===== src/rtl/nibbler_pc_pkg.sv =====
// Shared types and op decode for the Nibbler program counter / return stack.
// pc_decode resolves the per-cycle priority of the control strobes into a
// single operation; reset is handled by the registers themselves.
package nibbler_pc_pkg;

  typedef enum logic [2:0] {
    PC_HOLD,
    PC_INC,
    PC_LOAD,
    PC_CALL,
    PC_RET,
    PC_ILLEGAL
  } pc_op_t;

  // Priority: (call & ret) > call > ret > load > enable > hold.
  function automatic pc_op_t pc_decode(input logic enable, input logic load,
                                       input logic call, input logic ret);
    if (call && ret) return PC_ILLEGAL;
    if (call)        return PC_CALL;
    if (ret)         return PC_RET;
    if (load)        return PC_LOAD;
    if (enable)      return PC_INC;
    return PC_HOLD;
  endfunction

endpackage


===== src/rtl/pc_return_stack_if.sv =====
// Control/status bundle between the decoder FSM (master) and the PC unit
// (slave).
//   master drives: enable, load, call, ret, target, clr_err
//   slave drives : pc, level, empty, full, ovf, udf
interface pc_return_stack_if #(
  parameter int ADDR_W = 12,
  parameter int DEPTH  = 4
);
  localparam int LVL_W = $clog2(DEPTH + 1);

  logic              enable;
  logic              load;
  logic              call;
  logic              ret;
  logic [ADDR_W-1:0] target;
  logic              clr_err;
  logic [ADDR_W-1:0] pc;
  logic [LVL_W-1:0]  level;
  logic              empty;
  logic              full;
  logic              ovf;
  logic              udf;

  modport master (
    output enable, load, call, ret, target, clr_err,
    input  pc, level, empty, full, ovf, udf
  );

  modport slave (
    input  enable, load, call, ret, target, clr_err,
    output pc, level, empty, full, ovf, udf
  );
endinterface


===== src/rtl/return_stack.sv =====
// DEPTH x ADDR_W LIFO with a circular write pointer.
//   push/din  : store din on top; when full the oldest entry is overwritten
//   pop       : discard top (ignored when empty)
//   top       : current top entry (valid when !empty)
//   level     : number of valid entries; empty/full decode it
//   overwrite : push while full (an entry is being lost this cycle)
module return_stack #(
  parameter int ADDR_W = 12,
  parameter int DEPTH  = 4
) (
  input  logic                         clk,
  input  logic                         reset,
  input  logic                         push,
  input  logic                         pop,
  input  logic [ADDR_W-1:0]            din,
  output logic [ADDR_W-1:0]            top,
  output logic [$clog2(DEPTH+1)-1:0]   level,
  output logic                         empty,
  output logic                         full,
  output logic                         overwrite
);
  localparam int PTR_W = $clog2(DEPTH);
  localparam int LVL_W = $clog2(DEPTH + 1);

  logic [DEPTH-1:0][ADDR_W-1:0] mem_q, mem_d;
  logic [PTR_W-1:0]             wp_q, wp_d, wp_inc, wp_dec;
  logic [LVL_W-1:0]             level_q, level_d;

  // Explicit wrap so DEPTH need not be a power of two.
  assign wp_inc = (wp_q == PTR_W'(DEPTH - 1)) ? '0 : wp_q + PTR_W'(1);
  assign wp_dec = (wp_q == '0) ? PTR_W'(DEPTH - 1) : wp_q - PTR_W'(1);

  assign empty     = (level_q == '0);
  assign full      = (level_q == LVL_W'(DEPTH));
  assign level     = level_q;
  assign top       = mem_q[wp_dec];
  assign overwrite = push & full;

  always_comb begin
    mem_d   = mem_q;
    wp_d    = wp_q;
    level_d = level_q;
    if (push) begin
      // Writing at wp always lands on the oldest slot once full, so the
      // circular overwrite needs no extra bookkeeping beyond capping level.
      mem_d[wp_q] = din;
      wp_d        = wp_inc;
      if (!full) level_d = level_q + LVL_W'(1);
    end else if (pop && !empty) begin
      wp_d    = wp_dec;
      level_d = level_q - LVL_W'(1);
    end
  end

  always_ff @(posedge clk) begin
    if (reset) begin
      wp_q    <= '0;
      level_q <= '0;
    end else begin
      wp_q    <= wp_d;
      level_q <= level_d;
    end
  end

  // Storage is not reset; it is unobservable while level is zero.
  always_ff @(posedge clk) mem_q <= mem_d;

endmodule


===== src/rtl/pc_return_stack.sv =====
// Nibbler program counter with integrated return-address stack.
//   clk, reset : rising-edge clock, synchronous active-high reset
//   bus.slave  : enable/load/call/ret/target/clr_err in;
//                pc/level/empty/full/ovf/udf out (all from registers)
module pc_return_stack
  import nibbler_pc_pkg::*;
#(
  parameter int               ADDR_W     = 12,
  parameter int               DEPTH      = 4,
  parameter logic [ADDR_W-1:0] RESET_ADDR = '0
) (
  input  logic             clk,
  input  logic             reset,
  pc_return_stack_if.slave bus
);
  localparam int LVL_W = $clog2(DEPTH + 1);

  pc_op_t            op;
  logic [ADDR_W-1:0] pc_q, pc_d, pc_inc, stk_top;
  logic              ovf_q, ovf_d, udf_q, udf_d;
  logic              push, pop, stk_empty, stk_full, stk_ovw;
  logic [LVL_W-1:0]  stk_level;

  assign op     = pc_decode(bus.enable, bus.load, bus.call, bus.ret);
  assign pc_inc = pc_q + ADDR_W'(1);
  assign push   = (op == PC_CALL);
  assign pop    = (op == PC_RET);

  return_stack #(.ADDR_W(ADDR_W), .DEPTH(DEPTH)) u_stack (
    .clk       (clk),
    .reset     (reset),
    .push      (push),
    .pop       (pop),
    .din       (pc_inc),
    .top       (stk_top),
    .level     (stk_level),
    .empty     (stk_empty),
    .full      (stk_full),
    .overwrite (stk_ovw)
  );

  always_comb begin
    pc_d = pc_q;
    unique case (op)
      PC_INC:  pc_d = pc_inc;
      PC_LOAD: pc_d = bus.target;
      PC_CALL: pc_d = bus.target;
      PC_RET:  if (!stk_empty) pc_d = stk_top;
      default: pc_d = pc_q;
    endcase
    // A fresh error in the same cycle as clr_err keeps the flag set.
    ovf_d = (ovf_q & ~bus.clr_err) | stk_ovw;
    udf_d = (udf_q & ~bus.clr_err) | (op == PC_ILLEGAL) |
            ((op == PC_RET) & stk_empty);
  end

  always_ff @(posedge clk) begin
    if (reset) begin
      pc_q  <= RESET_ADDR;
      ovf_q <= 1'b0;
      udf_q <= 1'b0;
    end else begin
      pc_q  <= pc_d;
      ovf_q <= ovf_d;
      udf_q <= udf_d;
    end
  end

  assign bus.pc    = pc_q;
  assign bus.level = stk_level;
  assign bus.empty = stk_empty;
  assign bus.full  = stk_full;
  assign bus.ovf   = ovf_q;
  assign bus.udf   = udf_q;

endmodule


===== src/flat_wrapper.sv =====
// flat-port wrapper written by rule: the top's interface ports become plain ports
module pc_return_stack_flat import nibbler_pc_pkg::*;
#(
  parameter int               ADDR_W     = 12,
  parameter int               DEPTH      = 4,
  parameter logic [ADDR_W-1:0] RESET_ADDR = '0
)
  (clk, reset, bus_enable, bus_load, bus_call, bus_ret, bus_target, bus_clr_err, bus_pc, bus_level, bus_empty, bus_full, bus_ovf, bus_udf);
  pc_return_stack_if #(.ADDR_W(ADDR_W), .DEPTH(DEPTH)) bus_i ();
  input  logic clk;
  input  logic reset;
  input wire logic [$bits(bus_i.enable)-1:0] bus_enable;
  input wire logic [$bits(bus_i.load)-1:0] bus_load;
  input wire logic [$bits(bus_i.call)-1:0] bus_call;
  input wire logic [$bits(bus_i.ret)-1:0] bus_ret;
  input wire logic [$bits(bus_i.target)-1:0] bus_target;
  input wire logic [$bits(bus_i.clr_err)-1:0] bus_clr_err;
  output wire logic [$bits(bus_i.pc)-1:0] bus_pc;
  output wire logic [$bits(bus_i.level)-1:0] bus_level;
  output wire logic [$bits(bus_i.empty)-1:0] bus_empty;
  output wire logic [$bits(bus_i.full)-1:0] bus_full;
  output wire logic [$bits(bus_i.ovf)-1:0] bus_ovf;
  output wire logic [$bits(bus_i.udf)-1:0] bus_udf;
  assign bus_i.enable = bus_enable;
  assign bus_i.load = bus_load;
  assign bus_i.call = bus_call;
  assign bus_i.ret = bus_ret;
  assign bus_i.target = bus_target;
  assign bus_i.clr_err = bus_clr_err;
  assign bus_pc = bus_i.pc;
  assign bus_level = bus_i.level;
  assign bus_empty = bus_i.empty;
  assign bus_full = bus_i.full;
  assign bus_ovf = bus_i.ovf;
  assign bus_udf = bus_i.udf;
  pc_return_stack #(.ADDR_W(ADDR_W), .DEPTH(DEPTH), .RESET_ADDR(RESET_ADDR)) u_core (.clk(clk), .reset(reset), .bus(bus_i));
endmodule

===== config.mk =====
export PLATFORM = ihp-sg13g2
export DESIGN_NAME = pc_return_stack_flat
export DESIGN_NICKNAME = d
export VERILOG_FILES = /design/src/rtl/nibbler_pc_pkg.sv /design/src/rtl/pc_return_stack_if.sv /design/src/rtl/return_stack.sv /design/src/rtl/pc_return_stack.sv /design/src/flat_wrapper.sv
export SDC_FILE = /design/constraint.sdc
export NUM_CORES = 1
export LEC_CHECK = 0
export BUFFER_PORTS_ARGS = -buffer_cell sg13g2_buf_4
export CAP_MARGIN = 30
export CELL_PAD_IN_SITES_DETAIL_PLACEMENT = 0
export CELL_PAD_IN_SITES_GLOBAL_PLACEMENT = 1
export CORE_MARGIN = 17
export CORE_UTILIZATION = 48
export DETAILED_ROUTE_END_ITERATION = 7
export PLACE_DENSITY = 0.85
export SLEW_MARGIN = 20
export SYNTH_ARGS = -nofsm -noshare
export SYNTH_HDL_FRONTEND = slang
export SYNTH_SLANG_ARGS = --single-unit

===== constraint.sdc =====
create_clock -name clk -period 1.4 [get_ports clk]
set_input_delay 0.14 -clock clk [delete_from_list [all_inputs] [get_ports clk]]
set_output_delay 0.14 -clock clk [all_outputs]
set_load 0.05 [all_outputs]

## Yosys cells after proc, flatten, opt, wreduce, memory -nomap -nowiden

Index checks and enable logic that the tools add are counted.

- Flip-flop bits (word level): 67
- Input port bits: 19

- $add $sub $neg: 5
- Magnitude comparators: 3
- Eq/ne operators: 9
- Multiplexer cells: 39
- Bitwise gates (word level): 8
- Reductions and logical operators: 11

Operators with widths:

| operator | number |
|---|---|
| bitwise mux 48 bit | 1 |
| two-way mux 3 bit | 13 |
| two-way mux 12 bit | 3 |
| case mux 12 bit (3 select lines) | 1 |
| binary-select mux 12 bit (select 2 bit) | 1 |
| demux 12 bit (select 2 bit) | 1 |
| two-way mux 1 bit | 15 |
| adder 12 x 1 -> 12 bit, second input constant | 1 |
| == test 3 bit, second input constant | 3 |
| two-way mux 2 bit | 4 |
| == test 3 x 2 -> 1 bit, second input constant | 2 |
| less-than comparator 2 x 3 -> 1 bit, second input constant | 2 |
| bitwise AND 1 bit | 4 |
| inequality test 2 bit, second input constant | 2 |
| AND reduction 2 bit | 2 |
| adder 3 x 1 -> 3 bit, second input constant | 1 |
| == test 3 x 1 -> 1 bit, second input constant | 1 |
| logical AND 1 bit | 3 |
| zero test 3 bit | 1 |
| OR 1 bit | 3 |
| nonzero test 3 bit | 1 |
| subtractor 3 x 1 -> 3 bit, second input constant | 1 |
| adder 2 x 1 -> 2 bit, second input constant | 1 |
| == test 2 bit, second input constant | 1 |
| 7 further kinds | 7 |

## Longest topological paths before layout

Gate-level depths: netlist of run 1.

- Depth after elaboration: 21
- Mapped depth: 7

## Cells and area by module

A second synthesis of run 1 with hierarchy kept.

- Cells, all modules: 295
- Area total of the unflattened synthesis: 6,366.5 sq um

By module, submodules not included:

| module | times used | cells each | area an instance (sq um) |
|---|---|---|---|
| return_stack | 1 | 159 | 4,459.8 |
| pc_return_stack | 1 | 136 | 1,906.8 |

## Least setup slack after synthesis of run 1

No wires, ideal clock.

- Path kind: reg2reg
- Start point: reg u_core.u_stack.level_q[0] (netlist: u_core.u_stack.level[0])
- End point: reg u_core.pc_q[11] (netlist: u_core.bus.pc[11])
- Library setup time: 0.139 ns
- Arrival: 1.255 ns
- Data required time: 1.261 ns
- Path slack: 0.006 ns
- Stages on the path, launching flop included: 7
- Path buffers: 1
- Cells stage by stage: dfrbpq_1 buf_2 nor3_2 nor2_2 a21oi_1 a221oi_1 nor4_1

- Word-level cells in the longest chain between the ends: 3

RTL lines:

| what | RTL line | source |
|---|---|---|
| start: declaration | return_stack.sv:27 | `logic [LVL_W-1:0] level_q, level_d;` |
| start signal: assignment | return_stack.sv:61 | `level_q <= level_d;` |
| zero test 3 bit | return_stack.sv:33 | `assign empty = (level_q == '0);` |
| via bus_empty | flat_wrapper.sv:20 | `output wire logic [$bits(bus_i.empty)-1:0] bus_empty;` |
| inequality test 2 bit (no line) | - |  |
| AND reduction 2 bit (no line) | - |  |
| end signal: assignment | pc_return_stack.sv:63 | `pc_q <= pc_d;` |
| end: declaration | pc_return_stack.sv:19 | `logic [ADDR_W-1:0] pc_q, pc_d, pc_inc, stk_top;` |

The timed path passes the listed nets, and every way through them passes these cells.
A chain may end at the register's enable or synchronous reset.

## Final worst setup path of run 1

- Start point: reg u_core.pc_q[4] (netlist: u_core.bus.pc[4])
- End point: reg u_core.pc_q[8] (netlist: u_core.bus.pc[8])

- Word-level cells in the longest chain between the ends: 2

RTL lines:

| what | RTL line | source |
|---|---|---|
| adder 12 x 1 -> 12 bit | pc_return_stack.sv:25 | `assign pc_inc = pc_q + ADDR_W'(1);` |
| case mux 12 bit (3 select lines) | pc_return_stack.sv:44 | `unique case (op)` |

Every way passes these cells.

==> results of run 1 <==
kinds of logic after synthesis:
family,Yosys count,synth area share (%)
xor+xnor,15,3.56
buf+inv,42,5.10
mux,15,8.36
compound gates,86,14.1
simple gates,107,15.1
other cells,1,0.119
flops,67,53.6
final cells by class:
type / instances / share of cell area, %
inverter: 20 / 1.41
clock inverter: 13 / 0.919
tie: 67 / 6.31
timing repair buffer: 71 / 11.0
sequential: 67 / 42.6
clock buffer: 17 / 5.09
multi-input combinational: 223 / 32.7
what timing repair did:
action | CTS | global route
setup buffers | 0 | 1
endpoints found under the setup margin | 0 | 1
hold buffers | 1 | 0
hold endpoints to repair | 5 | 0
layout by cell type, fill, tap and decap left out:
master,Yosys,routed
or2_1,3,3
nand3_1,4,4
nor2b_2,1,1
or4_1,1,1
nor3_2,2,2
buf_8,1,18
nor3_1,6,6
nor2b_1,2,2
dlygate4sd3_1,0,1
mux4_1,12,12
and2_1,1,1
nor4_1,4,4
nand3b_1,1,1
nand2_1,19,19
buf_1,9,27
xnor2_1,13,13
xor2_1,2,2
nand4_1,3,3
dfrbpq_1,67,67
tiehi,1,67
buf_4,1,40
and4_1,3,3
buf_2,11,2
nor2_1,42,42
a21oi_1,41,41
a221oi_1,12,12
o21ai_1,22,22
a22oi_1,11,11
inv_1,20,33
nor2_2,3,3
nand2b_1,11,11
and3_1,1,1
mux2_1,3,3
stage by stage:
step / total power [mW] / hold slack [ns] / instance area [um2]
after global routing: 5.65 / 0.0117 / 7700
after detailed placement: 4.01 / 0.280 / 7210
after global placement: 3.97 / 0.272 / 7210
after CTS: 5.46 / 0.0134 / 7690
final: 5.43 / 0.0188 / 7700
after floorplan: 3.77 / 0.262 / 6600
registers in the layout, indices dropped and copies added (netlist names):
register	count
u_core.bus.ovf	1
u_core.bus.pc	12
u_core.bus.udf	1
u_core.u_stack.level	3
u_core.u_stack.mem_q	48
u_core.u_stack.wp_q	2
worst reg2reg max path, stage delays in order (launching register included):
cell and delay, ns:
dfrbpq_1 0.27, nand4_1 0.21, nor2_1 0.14, xnor2_1 0.20, nand2b_1 0.13, a221oi_1 0.17
routing by layer:
| metal | global-route usage, % | part of all wire (%) | vias to the layer above |
|---|---|---|---|
| Metal2 | 18.7 | 53 | 1185 |
| Metal3 | 11.6 | 44 | 32 |
| Metal5 | 0 | 0 | - |
| Metal4 | 0 | 2.3 | 0 |
| Metal1 | - | - | 1450 |
power by group through the flow:
stage | Clock (mW) | Sequential, mW | Combinational [mW]
after global routing | 1.55 | 3.33 | 0.772
after CTS | 1.47 | 3.29 | 0.697
after global placement | 0 | 3.30 | 0.669
after detailed placement | 0 | 3.32 | 0.691
after floorplan | 0 | 3.31 | 0.460
final | 1.45 | 3.29 | 0.694
path summary, 6_finish.rpt:
path	endpoint	slack, ns
worst min register to register	u_core.u_stack.mem_q[31]$_DFFE_PP_	0.29
worst max register to register	u_core.bus.pc[8]$_SDFFE_PP0P_	0.12
worst max-delay path	u_core.bus.pc[8]$_SDFFE_PP0P_	0.12
worst min-delay path	u_core.bus.udf$_SDFF_PP0_	0.02
==> results.toml, run 1 <==
[global_routing]
grt_pass1_vias = 2778
grt_usage_pct = 7.35
antenna_found_initial = 0
grt_overflow_total = 0
grt_max_degree = 17
grt_pass1_wl_mm = 17.9

[synthesis]
synth_common_cells = "dfrbpq_1, nor2_1, a21oi_1"
synth_area_um2 = 6120
ys_seq_area_share_pct = 53.6
synth_top_area_share_pct = 53.6
synth.largest_area_cell = "dfrbpq_1"
ys_seq_elements = 67
ys_types = 32
synth-main-ff-cell = "dfrbpq_1"
synth_area_leaders = "dfrbpq_1, mux4_1, a21oi_1"
synth_warnings = 1
yosysMostFrequentCell = "dfrbpq_1"
syn_area_per_cell_um2 = 18.4
syn_inst = 333

[clock_tree]
cts_resized = 0
clk_latency_ns = 0.33
htreeDepth = 4
cts_tree = "done"
clkTransAtPathRegs_ns = 0.03
cts_buffers = 17
cts.path.max_buffers = 2
cts.sinks = 67
clock-root-buffer = "buf_4"

[placement]
dp_hpwl_mm = 8.68
pre_cts_ws_ns = 0.123
gp_congestion = 0.436
io_buffer_count = 37
place_inst = 446

[floorplanning]
die_height_um = 147
taps = 0
die_w_um = 147
start_util_pct = 49.7
die_area_um2 = 21600
io_pins = 38
std_cell_rows = 29
core_area_um2 = 12300

[sta]
tightestPinTransition_ns = 0.396
setup_viol = 0
fin_setup_tns_ns = 0
min_period_ns = 1.28
hold_violations = 0
drv_fanout = 1
max_clock_freq_ghz = 0.778
fin_crit_sh_pct = 91.8
timing.final.ws_setup_ns = 0.115
max_slew_margin_pct = 84.2
finClkSkew_ns = 0.00541
finalMaxSlewViolations = 0
rsz0062_at_grt = "no"

[worst_setup_path]
cp-end-kind = "flip-flop"
worst-setup-path-type = "flip-flop to flip-flop"
start_kind = "flip-flop"
crit_path_max_fanout = 7
worst-path-stages = 5
required_ns = 1.57
cpPeakStageDelay_ns = 0.27
crit_family = "simple AND/OR/NAND/NOR gates"
crit_buf_inv = 0
crit_path_cell_trace = "nand4_1 -> nor2_1 -> xnor2_1 -> nand2b_1 -> a221oi_1"
r2r-start = "u_core.bus.pc[4]$_SDFFE_PP0P_"
ff2ff_path_depth = 5
crit_start = "u_core.bus.pc[4]$_SDFFE_PP0P_"
cp_slowest_cell = "dfrbpq_1"
critPathArrivalTime_ns = 1.46

[cells_and_area]
nFillCells = 624
finish.net_count = 486
diodes = 0
final_core_util_pct = 62.6
fin_cells = 478
multiInputGateArea_um2 = 2520
syn_to_final_growth_pct = 25.8
drive_gt1_share_pct = 13.8
seq_area_um2 = 3280

[pwr]
vdd_ir_drop_max_mv = 5.51
p_per_area_nw_per_um2 = 705
power.share.clock_pct = 26.7
cellLeakagePower_nw = 336
combPwrFrac_pct = 12.8
netSwitchingPower_mw = 1.07
switching_share_pct = 19.7
power.internal_mw = 4.36
pwr-share-seq_pct = 60.6

[detailed_routing]
first_pass_iters = 4
wl_metal2_mm = 5.96
wl_metal4_um = 261
vias = 2667
remaining_drc_errors = 0
metal3WireLength_mm = 4.94
wirelength_mm = 11.2
postRouteAntennaNets = 0
drt_iter0_markers = 153
routed_via_density = 5.58
wl_per_cell_um = 23.4

[run]
maxCapViolations = 0

[hold_path]
holdPathStages = 3
min_path_type = "input port to flip-flop"
hp-start = "bus_ret"

[run_status]
status = "finished with violations"
violations = "max-fanout violations"
(Power assumes the default switching activity.)
==> inputs of run 2 (changes only) <==
Settings changed: PLACE_DENSITY 0.85 to not set, PLACE_DENSITY_LB_ADDON set to 0.1.
==> run 2 against run 1 <==
Against the previous run: the flow still finishes with violations (max-fanout violations); cell count grew 0.84%; clock-buffer cell count is the same; clock skew shrank 0.0029 ns; non-clock buffer count grew 4; via count grew 2.0%; hold slack gained 0.027 ns; clock power is essentially flat; largest power group unchanged; global-route usage grew 0.16 points; wire length grew 1.4%; register-to-register slack is essentially flat; combinational power shrank 1%.
==> results.toml, run 2 (synthesis gave the netlist of run 1 again) <==
[run_status]
status = "finished with violations"
violations = "max-fanout violations"

[floorplanning]
std_cell_rows = 29
die_height_um = 147
io_pins = 38
die_area_um2 = 21600
taps = 0
die_w_um = 147
start_util_pct = 49.7
core_area_um2 = 12300

[pwr]
cellLeakagePower_nw = 329
vdd_ir_drop_max_mv = 7.39
p_per_area_nw_per_um2 = 703

[sta]
max_slew_margin_pct = 84.5
finalMaxSlewViolations = 0
min_period_ns = 1.29
tightestPinTransition_ns = 0.388
finClkSkew_ns = 0.00249
hold_violations = 0
max_clock_freq_ghz = 0.773
drv_fanout = 1
rsz0062_at_grt = "no"
fin_setup_tns_ns = 0
fin_crit_sh_pct = 92.4
setup_viol = 0

[global_routing]
grt_overflow_total = 0
antenna_found_initial = 0
grt_max_degree = 17
grt_pass1_vias = 2856
grt_usage_pct = 7.51
grt_pass1_wl_mm = 18.2

[cells_and_area]
syn_to_final_growth_pct = 25.9
diodes = 0
drive_gt1_share_pct = 13.9
fin_area_um2 = 7710
mostFrequentLayoutCells = "dfrbpq_1, tiehi, nor2_1"
largest_reg_flops = 48
finish.net_count = 490
regMostFlops = "u_core.u_stack.mem_q"

[clock_tree]
htreeDepth = 4
cts.path.max_buffers = 2
clock-root-buffer = "buf_4"
cts_tree = "done"
clkTransAtPathRegs_ns = 0.03
clk_latency_ns = 0.32
cts_buffers = 17
cts.sinks = 67
cts_resized = 0

[worst_setup_path]
cp-end-kind = "flip-flop"
crit_start = "u_core.u_stack.wp_q[1]$_SDFFE_PP0P_"
r2r-start = "u_core.u_stack.wp_q[1]$_SDFFE_PP0P_"
cp_slowest_cell = "dfrbpq_1"
worst-setup-path-type = "flip-flop to flip-flop"
critPathArrivalTime_ns = 1.49
required_ns = 1.59
crit_family = "buffers and inverters"
crit_path_cell_trace = "buf_2 -> nand3b_1 -> buf_1 -> o21ai_1"
crit_path_max_fanout = 8
cpPeakStageDelay_ns = 0.33
crit_buf_inv = 2
start_kind = "flip-flop"

[placement]
post_dp_cell_area_um2 = 7210
dp_hpwl_mm = 8.87
io_buffer_count = 37
gp_congestion = 0.436

[detailed_routing]
remaining_drc_errors = 0
wirelength_mm = 11.3
first_pass_iters = 5
wl_per_cell_um = 23.5
drt_iter0_markers = 104
routed_via_density = 5.65
vias = 2721
postRouteAntennaNets = 0

[hold_path]
min_path_type = "input port to flip-flop"
hp-start = "bus_ret"

[run]
maxCapViolations = 0
==> run 2: report_power, final <==
group / internal (mW) / switching [mW]
Clock: 0.887 / 0.551
Combinational: 0.336 / 0.348
Sequential: 3.14 / 0.159
Total: 4.36 / 1.06
==> run 2: cell type report <==
class                   instances  area [um2]
multi-input cells             223        2520
repair buffers                 75         846
fillers                       650        4610
flip-flops and latches         67        3280
tie cells                      67         486
clock buffers                  17         392
inverters                      20         109
clock inverters                13        70.8
==> run 2: timing repair <==
action	CTS	global route
setup endpoints to repair	0	11
endpoints found under the hold margin	3	0
hold buffers	1	0
setup buffers	0	1
==> run 2: worst paths after layout <==
path / to / slack (ns) / cells past startpoint
max: u_core.u_stack.mem_q[35]$_DFFE_PP_ / 0.11 / 4
min reg2reg: u_core.u_stack.mem_q[32]$_DFFE_PP_ / 0.29 / 2
max reg2reg: u_core.u_stack.mem_q[35]$_DFFE_PP_ / 0.11 / 4
min: u_core.bus.udf$_SDFF_PP0_ / 0.05 / 3
==> run 2: stage by stage <==
step | hold WS (ns) | worst slack, ns | util (%) | cells | total power, mW
4_1_cts | 0.0316 | 0.0319 | 62.5 | 481 | 5.46
6_report | 0.0455 | 0.106 | 62.6 | 482 | 5.42
5_1_grt | 0.0267 | 0.00784 | 62.6 | 482 | 5.65
3_3_place_gp | 0.273 | 0.130 | 58.6 | 450 | 3.98
2_1_floorplan | 0.262 | 0.00633 | - | 399 | 3.77
3_5_place_dp | 0.279 | 0.0561 | 58.6 | 450 | 4.01
==> run 2: routing by layer <==
layer   wire length (um)  global-route usage [%]  up-vias
Metal5                 0                       0        -
Metal3              5230                    12.3       21
Metal2              6000                    18.4     1243
Metal4                94                       0        0
Metal1                 -                       -     1457
==> run 2: tightest hold or removal path: stages <==
cell and delay (ns):
buf_4 0.08, o21ai_1 0.05, a21oi_1 0.07
==> inputs of run 3 (changes only) <==
Settings changed: CORE_UTILIZATION 48 to 49, SYNTH_HIERARCHICAL set to 1.
==> run 3 against run 2 <==
Against the previous run: first-iteration DRC count rose by 64%; highest routed layer unchanged; cell count fell by 7.7%; the flow still finishes with violations (max-fanout violations); design area rose by 2.7%; sequential power fell by 4%; register-to-register slack improved by 0.02 ns; wire length barely moved; clock-buffer cell count did not move; hold slack got worse by 0.029 ns; via count fell by 5.3%.
==> results.toml, run 3 <==
[global_routing]
grt_pass1_wl_mm = 17.9
grt_overflow_total = 0
grt_max_degree = 17
grt_usage_pct = 7.44
grt_pass1_vias = 2708
antenna_found_initial = 0

[sta]
fin_setup_tns_ns = 0
fin_crit_sh_pct = 90.8
hold_violations = 0
rsz0062_at_grt = "no"
setup_viol = 0
drv_fanout = 1
finClkSkew_ns = 0.00371
tightestPinTransition_ns = 0.295
max_slew_margin_pct = 88.2
max_clock_freq_ghz = 0.787
min_period_ns = 1.27
finalMaxSlewViolations = 0

[pwr]
combPwrFrac_pct = 13.2
power.internal_mw = 4.31
cellLeakagePower_nw = 331
p_per_area_nw_per_um2 = 673
pwr-share-seq_pct = 59.5
vdd_ir_drop_max_mv = 5.63
power.share.clock_pct = 27.3
switching_share_pct = 19.0
netSwitchingPower_mw = 1.01

[clock_tree]
cts.sinks = 67
cts.path.max_buffers = 2
cts_buffers = 17
cts_tree = "done"
htreeDepth = 4
clk_latency_ns = 0.33
clkTransAtPathRegs_ns = 0.03
clock-root-buffer = "buf_4"

[placement]
io_buffer_count = 37
gp_congestion = 0.466
dp_hpwl_mm = 8.79
post_dp_cell_area_um2 = 7420

[detailed_routing]
wl_metal2_mm = 5.60
vias = 2577
drt_iter0_markers = 171
wl_per_cell_um = 25.5
first_pass_iters = 4
remaining_drc_errors = 0
routed.top_layer = "Metal4"
metal3WireLength_mm = 5.43
wirelength_mm = 11.3
wl_metal4_um = 309
routed_via_density = 5.79
postRouteAntennaNets = 0

[cells_and_area]
multiInputGateArea_um2 = 2750
syn_to_final_growth_pct = 24.3
drive_gt1_share_pct = 17.1
diodes = 0
seq_area_um2 = 3280
largest_reg_flops = 48
finish.net_count = 453
mostFrequentLayoutCells = "dfrbpq_1, tiehi, mux2_1"
final_core_util_pct = 63.7
regMostFlops = "u_core/u_stack/mem_q"
fin_area_um2 = 7910
nFillCells = 617

[worst_setup_path]
cp-end-kind = "flip-flop"
r2r-start = "u_core/bus.pc[0]$_SDFFE_PP0P_"
reg2reg_setup_slack_ns = 0.13
ff2ff_path_depth = 5
critPathArrivalTime_ns = 1.48
start_kind = "flip-flop"
crit_path_max_fanout = 7
r2r-end = "u_core/u_stack/mem_q[19]$_DFFE_PP_"
worst-setup-path-type = "flip-flop to flip-flop"
required_ns = 1.61

[synthesis]
synth_mux_area_share_pct = 21.4
ys_seq_area_share_pct = 51.6
synth-main-ff-cell = "dfrbpq_1"
synth_common_cells = "dfrbpq_1, mux2_1, inv_1, nor2_1, a21oi_1"
synth_top_area_share_pct = 51.6
synth_comb_area_leader = "multiplexers"
syn_inst = 295
ys_types = 38
ys_seq_elements = 67
synth_area_leaders = "dfrbpq_1, mux2_1, mux4_1"
synth.largest_area_cell = "dfrbpq_1"
synth_xor_area_share_pct = 2.96
synth-compound-area-share_pct = 7.35
synth-simple-area-share_pct = 11.5
syn_area_per_cell_um2 = 21.6
synth_warnings = 5
yosysMostFrequentCell = "dfrbpq_1"
synth_area_um2 = 6370

[floorplanning]
std_cell_rows = 29
io_pins = 38
start_util_pct = 51.3
die_height_um = 148
core_area_um2 = 12400
die_w_um = 148
die_area_um2 = 21900
taps = 0

[hold_path]
hp-start = "bus_ret"
holdPathStages = 3
hold_end = "u_core/bus.udf$_SDFF_PP0_"
min_path_type = "input port to flip-flop"

[run_status]
status = "finished with violations"
violations = "max-fanout violations"

[run]
maxCapViolations = 0
run 3: critical path, stage by stage (launching register included):
cell and delay [ns]:
dfrbpq_1 0.28, and4_2 0.26, and2_2 0.14, and3_1 0.15
xnor2_1 0.18, mux2_1 0.14
run 3: worst max-delay path by stage:
stage	from	slack [ns]	endpoint	cells past startpoint
3_3_place_gp	u_core/bus.pc[0]$_SDFFE_PP0P_	0.12	u_core/bus.pc[6]$_SDFFE_PP0P_	5
5_1_grt	u_core/bus.pc[0]$_SDFFE_PP0P_	0.03	u_core/u_stack/mem_q[19]$_DFFE_PP_	5
4_1_cts	u_core/bus.pc[0]$_SDFFE_PP0P_	0.12	u_core/bus.pc[6]$_SDFFE_PP0P_	5
6_report	u_core/bus.pc[0]$_SDFFE_PP0P_	0.13	u_core/u_stack/mem_q[19]$_DFFE_PP_	5
3_5_place_dp	u_core/bus.pc[0]$_SDFFE_PP0P_	0.13	u_core/bus.pc[6]$_SDFFE_PP0P_	5
2_1_floorplan	u_core/u_stack/level[0]$_SDFFE_PP0P_	0.06	u_core/bus.pc[10]$_SDFFE_PP0P_	7
run 3: cells by family (layout without fill, tap and decap cells):
family                    Yosys count  count (layout)
AOI/OAI and AO/OA                  43              43
other                               2              67
buffers and inverters              32             117
muxes                              62              62
xor gates and xnor gates           13              13
DFF                                67              67
and+or+nand+nor                    76              76
run 3: per-stage QoR:
stage / total power, mW / worst slack [ns] / hold WS [ns] / cells
finish: 5.32 / 0.129 / 0.0165 / 445
global route: 5.53 / 0.0257 / 0.00757 / 445
CTS: 5.36 / 0.120 / 0.00916 / 444
detailed placement: 3.90 / 0.132 / 0.298 / 413
global placement: 3.89 / 0.119 / 0.291 / 413
floorplan: 3.68 / 0.0628 / 0.196 / 360
run 3: layer usage:
layer | vias up | track usage [%]
Metal1 | 1357 | -
Metal3 | 48 | 12.7
Metal5 | - | 0
Metal2 | 1172 | 17.3
Metal4 | 0 | 0.294
run 3: what timing repair did:
item | 4_1_cts | 5_1_grt
hold buffers | 1 | 0
resized for setup | 0 | 0
endpoints found under the setup margin | 0 | 1
endpoints found under the hold margin | 3 | 0
setup buffers | 0 | 1
run 3: power by group through the flow:
stage / logic (mW) / registers [mW] / clock network (mW)
2_1_floorplan: 0.468 / 3.21 / 0
3_3_place_gp: 0.694 / 3.19 / 0
3_5_place_dp: 0.701 / 3.20 / 0
4_1_cts: 0.710 / 3.17 / 1.48
5_1_grt: 0.772 / 3.20 / 1.57
6_report: 0.704 / 3.17 / 1.45
run 3: area by class of cell:
class	count	share of cell area, %
clock buffers	17	4.95
clock inverters	13	0.894
inverters	19	1.47
multi-input cells	194	34.8
flip-flops and latches	67	41.5
tie cells	67	6.15
repair buffers	68	10.3
